$ cat config.mk
export PLATFORM = ihp-sg13g2
export DESIGN_NAME = l4_route_seq
export DESIGN_NICKNAME = d
export VERILOG_FILES = /design/src/rtl/l4_route_seq.sv
export SDC_FILE = /design/constraint.sdc
export NUM_CORES = 1
export LEC_CHECK = 0
export BUFFER_PORTS_ARGS = -buffer_cell sg13g2_buf_2
export CAP_MARGIN = 20
export CORE_ASPECT_RATIO = 1.1
export CORE_UTILIZATION = 55
export CTS_BUF_LIST = sg13g2_buf_4 sg13g2_buf_8
export CTS_CLUSTER_DIAMETER = 80
export DETAILED_ROUTE_END_ITERATION = 16
export PLACE_DENSITY = 0.81
export REMOVE_ABC_BUFFERS = 1
export SYNTH_ARGS = -nofsm -noshare
export SYNTH_HDL_FRONTEND = slang
export SYNTH_SLANG_ARGS = --single-unit
$ cat constraint.sdc
create_clock -name clk -period 2.9 [get_ports clk]
set_input_delay 0.58 -clock clk [delete_from_list [all_inputs] [get_ports clk]]
set_output_delay 0.58 -clock clk [all_outputs]
set_load 0.02 [all_outputs]
$ cat src/rtl/l4_route_seq.sv
// Route-job sequencer for the 32x32 L4 array: clear, mark source/target, then
// alternate expand/trace commands with a fixed status wait, reporting found/iterations.
module l4_route_seq #(
  parameter int unsigned NRBITS     = 5,
  parameter int unsigned NCBITS     = 5,
  parameter int unsigned NROWS      = 32,
  parameter int unsigned NCOLS      = 32,
  parameter int unsigned ITBITS     = 8,
  parameter int unsigned MAX_ITER   = 200,
  parameter int unsigned STAT_LAT   = 2,
  parameter logic [2:0]  RS_SINGLE  = 3'd1,
  parameter logic [2:0]  RS_ALL     = 3'd0,
  parameter logic [1:0]  CMD_NOP    = 2'd0,
  parameter logic [1:0]  CMD_WRITE  = 2'd1,
  parameter logic [1:0]  CMD_EXPAND = 2'd2,
  parameter logic [1:0]  CMD_TRACE  = 2'd3,
  parameter logic [3:0]  ST_EMPTY   = 4'd0,
  parameter logic [3:0]  ST_SRC     = 4'd1,
  parameter logic [3:0]  ST_TGT     = 4'd2,
  parameter logic [3:0]  SO_TGT_HIT = 4'hE,
  parameter logic [3:0]  SO_SRC_HIT = 4'hD
) (
  input  logic              clk,
  input  logic              resetn,
  input  logic              start,
  output logic              idle,
  input  logic [NRBITS-1:0] src_row,
  input  logic [NCBITS-1:0] src_col,
  input  logic [NRBITS-1:0] tgt_row,
  input  logic [NCBITS-1:0] tgt_col,
  output logic [2:0]        row_range_sel,
  output logic [NRBITS-1:0] row_l_v,
  output logic [NRBITS-1:0] row_u_v,
  output logic [2:0]        col_range_sel,
  output logic [NCBITS-1:0] col_l_v,
  output logic [NCBITS-1:0] col_u_v,
  output logic [1:0]        cell_cmd,
  output logic [3:0]        status_in,
  output logic              ret2ue,
  output logic              extend,
  input  logic [3:0]        array_status,
  output logic              done,
  output logic              found,
  output logic [ITBITS-1:0] iter_count
);

  localparam int unsigned       WW      = $clog2(STAT_LAT + 1);
  localparam logic [WW-1:0]     W_LAST  = WW'(STAT_LAT - 1);
  localparam logic [WW-1:0]     W_ONE   = WW'(1);
  localparam logic [ITBITS-1:0] IT_MAX  = ITBITS'(MAX_ITER);
  localparam logic [ITBITS-1:0] IT_ONE  = ITBITS'(1);
  localparam logic [NRBITS-1:0] ROW_MAX = NRBITS'(NROWS - 1);
  localparam logic [NCBITS-1:0] COL_MAX = NCBITS'(NCOLS - 1);

  typedef enum logic [3:0] {
    S_IDLE, S_CLEAR, S_MSRC, S_MTGT, S_EXP, S_EWAIT, S_TRC, S_TWAIT, S_FIN
  } state_t;

  state_t            state_q, state_d;
  logic [WW-1:0]     wait_q, wait_d;
  logic [ITBITS-1:0] iter_q, iter_d;
  logic [ITBITS-1:0] trc_q, trc_d;
  logic              found_q, found_d;
  logic [NRBITS-1:0] srow_q, srow_d, trow_q, trow_d;
  logic [NCBITS-1:0] scol_q, scol_d, tcol_q, tcol_d;

  logic              idle_q, idle_d;
  logic              done_q, done_d;
  logic [2:0]        rrs_q, rrs_d, crs_q, crs_d;
  logic [NRBITS-1:0] rl_q, rl_d, ru_q, ru_d;
  logic [NCBITS-1:0] cl_q, cl_d, cu_q, cu_d;
  logic [1:0]        cmd_q, cmd_d;
  logic [3:0]        st_q, st_d;
  logic              ret_q, ret_d;
  logic              ext_q, ext_d;

  always_ff @(posedge clk) begin
    if (resetn) begin
      state_q <= S_IDLE;
      wait_q  <= '0;
      iter_q  <= '0;
      trc_q   <= '0;
      found_q <= 1'b0;
      srow_q  <= '0;
      scol_q  <= '0;
      trow_q  <= '0;
      tcol_q  <= '0;
      idle_q  <= 1'b1;
      done_q  <= 1'b0;
      rrs_q   <= RS_ALL;
      crs_q   <= RS_ALL;
      rl_q    <= '0;
      ru_q    <= '0;
      cl_q    <= '0;
      cu_q    <= '0;
      cmd_q   <= CMD_NOP;
      st_q    <= ST_EMPTY;
      ret_q   <= 1'b0;
      ext_q   <= 1'b0;
    end else begin
      state_q <= state_d;
      wait_q  <= wait_d;
      iter_q  <= iter_d;
      trc_q   <= trc_d;
      found_q <= found_d;
      srow_q  <= srow_d;
      scol_q  <= scol_d;
      trow_q  <= trow_d;
      tcol_q  <= tcol_d;
      idle_q  <= idle_d;
      done_q  <= done_d;
      rrs_q   <= rrs_d;
      crs_q   <= crs_d;
      rl_q    <= rl_d;
      ru_q    <= ru_d;
      cl_q    <= cl_d;
      cu_q    <= cu_d;
      cmd_q   <= cmd_d;
      st_q    <= st_d;
      ret_q   <= ret_d;
      ext_q   <= ext_d;
    end
  end

  always_comb begin
    state_d = state_q;
    wait_d  = wait_q;
    iter_d  = iter_q;
    trc_d   = trc_q;
    found_d = found_q;
    srow_d  = srow_q;
    scol_d  = scol_q;
    trow_d  = trow_q;
    tcol_d  = tcol_q;
    unique case (state_q)
      S_IDLE: begin
        if (start) begin
          srow_d  = src_row;
          scol_d  = src_col;
          trow_d  = tgt_row;
          tcol_d  = tgt_col;
          iter_d  = '0;
          trc_d   = '0;
          found_d = 1'b0;
          state_d = S_CLEAR;
        end
      end
      S_CLEAR: state_d = S_MSRC;
      S_MSRC:  state_d = S_MTGT;
      S_MTGT:  state_d = S_EXP;
      S_EXP: begin
        if (iter_q != IT_MAX) iter_d = iter_q + IT_ONE;
        wait_d  = '0;
        state_d = S_EWAIT;
      end
      S_EWAIT: begin
        if (wait_q == W_LAST) begin
          if (array_status == SO_TGT_HIT) begin
            state_d = S_TRC;
          end else if (iter_q == IT_MAX) begin
            found_d = 1'b0;
            state_d = S_FIN;
          end else begin
            state_d = S_EXP;
          end
        end else begin
          wait_d = wait_q + W_ONE;
        end
      end
      S_TRC: begin
        if (trc_q != IT_MAX) trc_d = trc_q + IT_ONE;
        wait_d  = '0;
        state_d = S_TWAIT;
      end
      S_TWAIT: begin
        if (wait_q == W_LAST) begin
          if (array_status == SO_SRC_HIT) begin
            found_d = 1'b1;
            state_d = S_FIN;
          end else if (trc_q == IT_MAX) begin
            found_d = 1'b0;
            state_d = S_FIN;
          end else begin
            state_d = S_TRC;
          end
        end else begin
          wait_d = wait_q + W_ONE;
        end
      end
      S_FIN:   state_d = S_IDLE;
      default: state_d = S_IDLE;
    endcase
  end

  // Array-facing outputs are registered from the current state, so each command
  // reaches the array one cycle after its state; addresses hold outside command states.
  always_comb begin
    idle_d = (state_d == S_IDLE);
    done_d = 1'b0;
    rrs_d  = rrs_q;
    crs_d  = crs_q;
    rl_d   = rl_q;
    ru_d   = ru_q;
    cl_d   = cl_q;
    cu_d   = cu_q;
    st_d   = st_q;
    cmd_d  = CMD_NOP;
    ret_d  = 1'b0;
    ext_d  = 1'b0;
    unique case (state_q)
      S_CLEAR, S_EXP, S_TRC: begin
        rrs_d = RS_ALL;
        crs_d = RS_ALL;
        rl_d  = '0;
        ru_d  = ROW_MAX;
        cl_d  = '0;
        cu_d  = COL_MAX;
        if (state_q == S_CLEAR) begin
          cmd_d = CMD_WRITE;
          st_d  = ST_EMPTY;
        end else if (state_q == S_EXP) begin
          cmd_d = CMD_EXPAND;
          ext_d = 1'b1;
        end else begin
          cmd_d = CMD_TRACE;
          ret_d = 1'b1;
        end
      end
      S_MSRC: begin
        rrs_d = RS_SINGLE;
        crs_d = RS_SINGLE;
        rl_d  = srow_q;
        ru_d  = srow_q;
        cl_d  = scol_q;
        cu_d  = scol_q;
        cmd_d = CMD_WRITE;
        st_d  = ST_SRC;
      end
      S_MTGT: begin
        rrs_d = RS_SINGLE;
        crs_d = RS_SINGLE;
        rl_d  = trow_q;
        ru_d  = trow_q;
        cl_d  = tcol_q;
        cu_d  = tcol_q;
        cmd_d = CMD_WRITE;
        st_d  = ST_TGT;
      end
      S_FIN: begin
        done_d = 1'b1;
        rrs_d  = RS_ALL;
        crs_d  = RS_ALL;
      end
      default: ;
    endcase
  end

  assign idle          = idle_q;
  assign done          = done_q;
  assign found         = found_q;
  assign iter_count    = iter_q;
  assign row_range_sel = rrs_q;
  assign row_l_v       = rl_q;
  assign row_u_v       = ru_q;
  assign col_range_sel = crs_q;
  assign col_l_v       = cl_q;
  assign col_u_v       = cu_q;
  assign cell_cmd      = cmd_q;
  assign status_in     = st_q;
  assign ret2ue        = ret_q;
  assign extend        = ext_q;

endmodule

==> metrics.csv, run 1 <==
metric;value;unit
fin crit share;55.1;%
htree depth;4;
Setup Skew;0.00315;ns
Worst Path Required;3.11;ns
CTS tree;built;
setup slack at placement;1.27;ns
Metal4 Use GR;0.161;%
area delta synth->final;22.9;%
Final Hold Fails;0;
vias;3062;
max-fanout violation count;1;
DIE AREA;20700;um2
max cap viols;0;
share of layout cells above drive strength 1;15.5;%
global-route wire length before repair;19400;um
clk sinks;72;
Port-buffer cells;65;
Synth area leaders;dfrbpq_1 54%, a21oi_1 8.9%, nand2_1 6.5%;
origin of the critical flop-to-flop path;state_q[0]$_SDFF_PP0_;
share of the synthesized area in the top cell type;54.1;%
failing checks;max-fanout violations;
most common flop cell mapped by yosys;dfrbpq_1;
# nets final;577;
Pwr Total;0.00335;W
Initial Utilization;57.7;%
post-DP HPWL;9500;um
Max Transition Viols Final;0;
Well Taps;0;
worst rel slew slack;81.9;%
Final setup viols;0;
fmax;626;MHz
initial antenna violation count;0;
fin crit period;1.60;ns
commonest cells in the netlist;72 x dfrbpq_1, 64 x a21oi_1, 58 x nand2_1;
top-count cell post-synth;dfrbpq_1;
hold buffers post-CTS;0;
Pwr Density;418;nW/um2
slowest cell delay on critical path;0.38;ns
Site Rows;29;
Skew-Pair Late Insertion Delay;0.33;ns
Overall Global Routing Usage;8.28;%
Synth Area per Inst;16.6;um2
diode count;0;
Worst Path Max Fanout;8;
Final ANT Viol Nets;0;
CP startpoint kind;flop;
vias in the first global route;3059;
Mapped Area;6520;um2
core area;11300;um2
largest net degree at the start of global routing;17;
Via density;5.51;
Seq/Total Area, Yosys;54.1;%
clk slew on worst S/H paths;0.03;ns
Synth Register Bits;72;
Buf/Inv on CP;3;
Arr. time, crit path;1.80;ns
outcome;complete, but fails checks;
Setup crit start;state_q[0]$_SDFF_PP0_;
Metal3 global-route usage;11.8;%
CTS buffer count;17;
VDD IR max;0.00414;V
Total Wirelength;12100;um
maximum buffer depth of the clock tree;2;
hold crit path type;reg2reg;
Wirelength per Cell;21.7;um
die width;139;um
routing usage on Metal2;22.7;%
clk root buf;buf_4;
Most common cell on crit path;buf_1;
I/O Pins;72;
CP max stage cell;nor3_1;
synthesized instance count;392;
Synth cell types;34;
setup tns final;0;ns
worst-margin pin slew;0.454;ns
Lkg Pwr;244;nW
Synth area leader;dfrbpq_1;
post-CTS setup buffer count;0;
worst hold slack;0.299;ns
GP Congestion;0.472;
Die Ht;149;um
WS Path Type;reg2reg;
crit-path cells;buf_1, and2_1, nor3_1, buf_1, buf_1, o21ai_1, a21oi_1;
Worst Min Path Start;scol_q[3]$_SDFFE_PP0P_;
fin worst setup slack;1.30;ns
GRT overflow;0;
Critical Path Sink Type;flop;
DR pass1 iterations;4;
critical path's top delay family;buffers and inverters;
setup repair after global routing missed its margin;no;
drc violations;0;
starting DRC count in detailed routing;169;
post-CTS sizing;0;
Top Usage Layer GRT;Metal2;
Synthesis Warnings;1;
==> stage by stage <==
stage	utilization, %	instance area (um2)	std cells
finish	70.9	8020	556
detailed placement	67.0	7580	531
floorplan	-	6770	436
CTS	70.9	8020	556
global placement	67.0	7580	531
global route	70.9	8020	556
==> layout make-up <==
cell class	instances	area, um2
clock buffers	17	392
tie cells	78	566
multi-input cells	280	2650
repair buffers	95	807
flip-flops and latches	72	3530
fillers	550	3290
inverters	6	32.7
clock inverters	8	43.5
==> where the power goes <==
group / internal, W / switching [W] / total (W)
Sequential: 0.00165 / 0.0000838 / 0.00173
Combinational: 0.000333 / 0.000595 / 0.000928
Clock: 0.000423 / 0.000268 / 0.000691
Total: 0.00241 / 0.000946 / 0.00335
==> layer usage <==
metal   part of all wire (%)  vias to the layer above  wire length [um]
Metal1                     -                     1644                 -
Metal2                    56                     1355              6750
Metal3                    41                       61              4960
Metal4                   2.9                        2               346
Metal5                  0.11                        -                13
==> layout by cell type (no fill, tap or decap), types with 4 or more instances in the layout <==
cell	count
dfrbpq_1	72
tiehi	72
buf_2	65
a21oi_1	64
nand2_1	58
o21ai_1	36
buf_1	30
nor2_1	28
buf_8	16
inv_1	14
mux2_1	12
nand3_1	9
and2_1	8
nor3_1	8
nor2b_1	8
or3_1	7
nand4_1	7
nand2b_1	6
tielo	6
and4_1	4
==> tightest hold or removal path, cell delays in order, from the launching register on <==
cell and delay [ns]:
dfrbpq_1 0.18, nand2_1 0.03, a21oi_1 0.05
==> sequential cells by signal (all words and copies together) (netlist names) <==
| register | flops |
|---|---|
| status_in | 2 |
| wait_q | 2 |
| trow_q | 5 |
| row_u_v | 5 |
| extend | 1 |
| row_l_v | 5 |
| col_l_v | 5 |
| done | 1 |
| cell_cmd | 2 |
| tcol_q | 5 |
| col_u_v | 5 |
| srow_q | 5 |
| state_q | 4 |
| col_range_sel | 1 |
| found | 1 |
| scol_q | 5 |
| trc_q | 8 |
| ret2ue | 1 |
| idle | 1 |
| iter_count | 8 |
==> logic make-up (layout without fill, tap and decap cells) <==
| kind of cell | Yosys count | count (layout) | synth area share, % |
|---|---|---|---|
| mux | 12 | 12 | 3.34 |
| flops | 72 | 72 | 54.1 |
| buf+inv | 38 | 126 | 5.09 |
| other cells | 2 | 78 | 0.223 |
| compound gates | 106 | 106 | 15.1 |
| simple gates | 156 | 156 | 20.8 |
| xor+xnor | 6 | 6 | 1.34 |
==> final timing paths <==
kind,to,slack (ns),depth (start not counted)
setup / recovery,row_u_v[1]$_SDFFE_PP0P_,1.30,7
hold reg to reg,scol_q[3]$_SDFFE_PP0P_,0.30,2
hold / removal,scol_q[3]$_SDFFE_PP0P_,0.30,2
setup reg to reg,row_u_v[1]$_SDFFE_PP0P_,1.30,7
Power figures use the tool's default switching activity.
==> run 2: changes to the inputs <==
- ABC_AREA: not set -> 1
- CORE_UTILIZATION: 55 -> 51
- PLACE_DENSITY: 0.81 -> 0.79
- clock period: 2.9 -> 1.3 ns (I/O delays scaled with it)
==> metrics.csv, run 2 <==
metric;value;unit
outcome;complete, but fails checks;
failing checks;max-fanout violations;
global-route wire length before repair;18300;um
final std cells w/o fill;564;
clk root buf;buf_4;
commonest non-fill, non-tap cells in the layout;72 x dfrbpq_1, 72 x tiehi, 68 x buf_2;
Seq/Total Area, Yosys;57.8;%
Final setup viols;0;
Synth Area per Inst;15.8;um2
Arr. time, crit path;1.39;ns
hold depth;2;
worst reg-to-reg path cell count;7;
Synth area leaders;dfrbpq_1 58%, a21oi_1 8.2%, nand2_1 6.2%;
r2r setup slk;0.11;ns
Hold Path Sink;iter_count[1]$_SDFFE_PP0P_;
max cap viols;0;
Area after DPL;7260;um2
Synthesis Warnings;1;
placed insts;533;
Synth Register Bits;72;
Mapped Area;6100;um2
Port-buffer cells;65;
fin crit share;91.2;%
Final ANT Viol Nets;0;
Critical Path Sink Type;flop;
Via density;5.18;
synthesized instance count;387;
Setup Skew;0.00434;ns
core area;11400;um2
maximum buffer depth of the clock tree;2;
max-fanout violation count;1;
Lkg Pwr;258;nW
worst-margin pin slew;0.201;ns
reg2reg end;iter_count[2]$_SDFFE_PP0P_;
diode count;0;
starting DRC count in detailed routing;159;
clk slew on worst S/H paths;0.03;ns
top-count cell post-synth;dfrbpq_1;
Max Transition Viols Final;0;
clk sinks;72;
Final Hold Fails;0;
WS Path Type;reg2reg;
hold crit path type;in2reg;
GRT overflow;0;
DIE AREA;20900;um2
design area;7770;um2
fin crit period;1.19;ns
drc violations;0;
Synth cell types;25;
I/O Pins;72;
DR pass1 iterations;4;
Pwr Density;776;nW/um2
slowest cell delay on critical path;0.25;ns
Synth area leader;dfrbpq_1;
worst rel slew slack;92.0;%
Wirelength per Cell;20.7;um
initial antenna violation count;0;
Buf/Inv on CP;3;
CP startpoint kind;flop;
critical path's top delay family;simple AND/OR/NAND/NOR gates;
share of the synthesized area in the top cell type;57.8;%
vias in the first global route;3005;
Total Wirelength;11700;um
setup repair after global routing missed its margin;no;
post-DP HPWL;9120;um
fmax;843;MHz
Initial Utilization;53.7;%
crit-path cells;nor2_2, nand3_1, buf_4, buf_1, nand2_1, buf_1, nor3_1;
Overall Global Routing Usage;7.90;%
most common flop cell mapped by yosys;dfrbpq_1;
GP Congestion;0.493;
Fillers;585;
origin of the critical flop-to-flop path;state_q[1]$_SDFF_PP0_;
hold buffers post-CTS;0;
Worst Path Max Fanout;7;
largest net degree at the start of global routing;17;
Die Ht;150;um
die width;139;um
VDD IR max;0.0167;V
CTS buffer count;17;
CP max stage cell;dfrbpq_1;
Worst Min Path Start;resetn;
vias;2923;
Skew-Pair Late Insertion Delay;0.33;ns
htree depth;4;
Most common cell on crit path;buf_1;
Well Taps;0;
commonest cells in the netlist;72 x dfrbpq_1, 55 x a21oi_1, 52 x nand2_1;
area delta synth->final;27.3;%
# nets final;585;
CTS tree;built;
Worst Path Required;1.51;ns
Site Rows;29;
share of layout cells above drive strength 1;18.3;%
-- run 2: worst max-delay path by stage --
stage | startpoint | end | depth (start not counted)
after global placement | state_q[0]$_SDFF_PP0_ | trow_q[1]$_SDFFE_PP0P_ | 6
after CTS | state_q[0]$_SDFF_PP0_ | col_range_sel[0]$_SDFFE_PP0P_ | 8
final | state_q[1]$_SDFF_PP0_ | iter_count[2]$_SDFFE_PP0P_ | 7
after global routing | state_q[1]$_SDFF_PP0_ | iter_count[2]$_SDFFE_PP0P_ | 7
after floorplan | state_q[2]$_SDFF_PP0_ | iter_count[2]$_SDFFE_PP0P_ | 4
after detailed placement | state_q[2]$_SDFF_PP0_ | scol_q[4]$_SDFFE_PP0P_ | 6
-- run 2: area by class of cell --
class                   instances  area (um2)  area share (%)
clock buffers                  17         392            5.05
tie cells                      78         566            7.29
clock inverters                 8        43.5           0.561
repair buffers                 99         849            10.9
flip-flops and latches         72        3530            45.4
inverters                      47         267            3.43
multi-input cells             243        2120            27.3
-- run 2: metal layers --
metal	routed length, um	global-route usage, %	vias to the layer above
Metal2	6280	20.9	1257
Metal1	-	-	1585
Metal5	0	0	-
Metal3	4910	11.9	81
Metal4	483	0.0229	0
-- run 2: cells by family (layout without fill, tap and decap cells) --
kind of cell	Yosys count	count (layout)	share of synthesized area (%)
buffers and inverters	70	171	7.46
flip-flops	72	72	57.8
AND/OR/NAND/NOR	141	141	18.9
AO/OA/AOI/OAI	101	101	15.3
XOR/XNOR	1	1	0.238
other	2	78	0.238
-- run 2: what timing repair did --
item,4_1_cts,5_1_grt
pin swaps,1,1
endpoints found under the setup margin,1,20
setup buffers,2,4
gates resized for setup,0,6
-- run 2: per-stage QoR --
step	setup WS [ns]	total power, W	setup TNS [ns]	util (%)	hold WS, ns
2_1_floorplan	-0.519	0.00406	-14.48	-	0.255
3_3_place_gp	0.0669	0.00445	0	63.9	0.269
3_5_place_dp	0.00716	0.00448	0	63.9	0.277
4_1_cts	0.0713	0.00604	0	67.9	0.0890
5_1_grt	0.00208	0.00628	0	68.3	0.0855
6_report	0.114	0.00603	0	68.3	0.103
-- run 2: power by group --
group / internal (W) / total [W] / switching, W
clock network: 0.000945 / 0.00155 / 0.000600
logic: 0.000334 / 0.000963 / 0.000629
registers: 0.00341 / 0.00352 / 0.000117
total: 0.00468 / 0.00603 / 0.00135
==> run 3: changes to the inputs <==
- BUFFER_PORTS_ARGS: -buffer_cell sg13g2_buf_2 -> not set
- CORE_UTILIZATION: 51 -> 55
- DONT_BUFFER_PORTS: not set -> 1
- PLACE_DENSITY: 0.79 -> 0.77
==> metrics.csv, run 3 (same netlist as run 2, synthesis figures left out) <==
metric;value;unit
global-route wire length before repair;17000;um
diode count;0;
Initial Utilization;57.7;%
commonest non-fill, non-tap cell in the layout;tiehi;
initial antenna violation count;0;
Skew-Pair Late Insertion Delay;0.33;ns
Setup Skew;0.00423;ns
maximum buffer depth of the clock tree;2;
area delta synth->final;17.7;%
r2r setup slk;0.11;ns
Buf/Inv on CP;0;
clk sinks;72;
fmax;841;MHz
Final ANT Viol Nets;0;
setup tns final;0;ns
DIE AREA;19700;um2
worst rel slew slack;91.7;%
slowest cell delay on critical path;0.27;ns
Worst Path Required;1.51;ns
vias;2656;
Site Rows;28;
share of layout cells above drive strength 1;7.63;%
failing checks;max-fanout violations;
Arr. time, crit path;1.40;ns
hold depth;2;
post-DP HPWL;8440;um
final std cells w/o fill;498;
Critical Path Sink Type;flop;
Port-buffer cells;0;
Worst Min Path Start;tgt_row[0];
Hold Path Sink;trow_q[0]$_SDFFE_PP0P_;
CTS tree;built;
worst-margin pin slew;0.208;ns
post-CTS setup buffer count;0;
Wirelength per Cell;21.9;um
CP max stage cell;dfrbpq_1;
setup repair after global routing missed its margin;no;
Worst Path Max Fanout;4;
largest net degree at the start of global routing;22;
GRT overflow;0;
outcome;complete, but fails checks;
max cap viols;0;
Total Wirelength;10900;um
fin crit share;91.5;%
Final Hold Fails;0;
reg2reg end;iter_count[7]$_SDFFE_PP0P_;
Max Transition Viols Final;0;
drc violations;0;
Well Taps;0;
clk root buf;buf_4;
starting DRC count in detailed routing;142;
clk slew on worst S/H paths;0.03;ns
Most common cell on crit path;nor2b_1;
Overall Global Routing Usage;7.94;%
Die Ht;145;um
DR pass1 iterations;4;
die width;135;um
# nets final;519;
WS Path Type;reg2reg;
htree depth;4;
Final setup viols;0;
vias in the first global route;2673;
placed insts;468;
commonest non-fill, non-tap cells in the layout;72 x tiehi, 71 x dfrbpq_1, 55 x a21oi_1;
core area;10600;um2
fin crit period;1.19;ns
Lkg Pwr;243;nW
critical path's top delay family;simple AND/OR/NAND/NOR gates;
CTS buffer count;17;
origin of the critical flop-to-flop path;iter_count[2]$_SDFFE_PP0P_;
hold crit path type;in2reg;
GP Congestion;0.494;
crit-path cells;nor2b_1, nand2_1, nor2b_1, nand3_1, a21oi_1, nor2b_1, nor2_1, nor2_1;
max-fanout violation count;1;
I/O Pins;72;
CP startpoint kind;flop;
VDD IR max;0.00480;V
worst reg-to-reg path cell count;8;
Via density;5.33;
Pwr Density;814;nW/um2
==> run 3: cell count changes in the layout (fill, tap and decap cells not counted) <==
cell / change
buf_2: -62
buf_1: -6
nand2_1: +4
nand2_2: -4
dlygate4sd3_1: +2
dfrbpq_1: -1
dfrbpq_2: +1
==> run 3: cell type report <==
type | instances | area [um2]
tie cells | 78 | 566
fillers | 532 | 3390
inverters | 47 | 267
multi-input cells | 243 | 2110
clock inverters | 8 | 43.5
flip-flops and latches | 72 | 3530
repair buffers | 33 | 276
clock buffers | 17 | 392
==> run 3: per-stage QoR <==
stage          area (um2)  power (W)  setup slack, ns  utilization [%]  hold slack [ns]
2_1_floorplan        6460    0.00406           -0.519                -            0.255
3_3_place_gp         6680    0.00430            0.110             63.2            0.275
3_5_place_dp         6680    0.00432            0.102             63.2            0.279
4_1_cts              7150    0.00588           0.0863             67.7           0.0559
5_1_grt              7180    0.00611          0.00620             68.0           0.0382
6_report             7180    0.00585            0.110             68.0           0.0687
==> run 3: where the power goes <==
| part | internal [W] | total (W) | switching (W) |
|---|---|---|---|
| clock | 0.000945 | 0.00153 | 0.000590 |
| sequential | 0.00341 | 0.00365 | 0.000239 |
| combinational | 0.000217 | 0.000662 | 0.000446 |
==> run 3: how the worst max path moves through the flow <==
stage	startpoint	end	slack (ns)	depth (start not counted)
floorplan	state_q[2]$_SDFF_PP0_	iter_count[2]$_SDFFE_PP0P_	-0.52	4
finish	iter_count[2]$_SDFFE_PP0P_	iter_count[7]$_SDFFE_PP0P_	0.11	8
global placement	iter_count[0]$_SDFFE_PP0P_	idle$_SDFF_PP1_	0.11	9
global route	state_q[2]$_SDFF_PP0_	trc_q[4]$_SDFFE_PP0P_	0.006	10
detailed placement	state_q[3]$_SDFF_PP0_	col_u_v[4]$_SDFFE_PP0P_	0.10	6
CTS	iter_count[0]$_SDFFE_PP0P_	iter_count[7]$_SDFFE_PP0P_	0.09	9
==> run 3: per-layer routing <==
metal   track usage (%)  vias up  routed length [um]
Metal5                0        -                   0
Metal3             12.1       60                4690
Metal1                -     1456                   -
Metal4           0.0460        0                 384
Metal2             20.3     1140                5810
==> run 3: timing repair <==
item | in CTS | in global routing
hold buffers | 2 | 0
endpoints found under the hold margin | 21 | 0
gates resized for setup | 0 | 5
endpoints found under the setup margin | 0 | 13
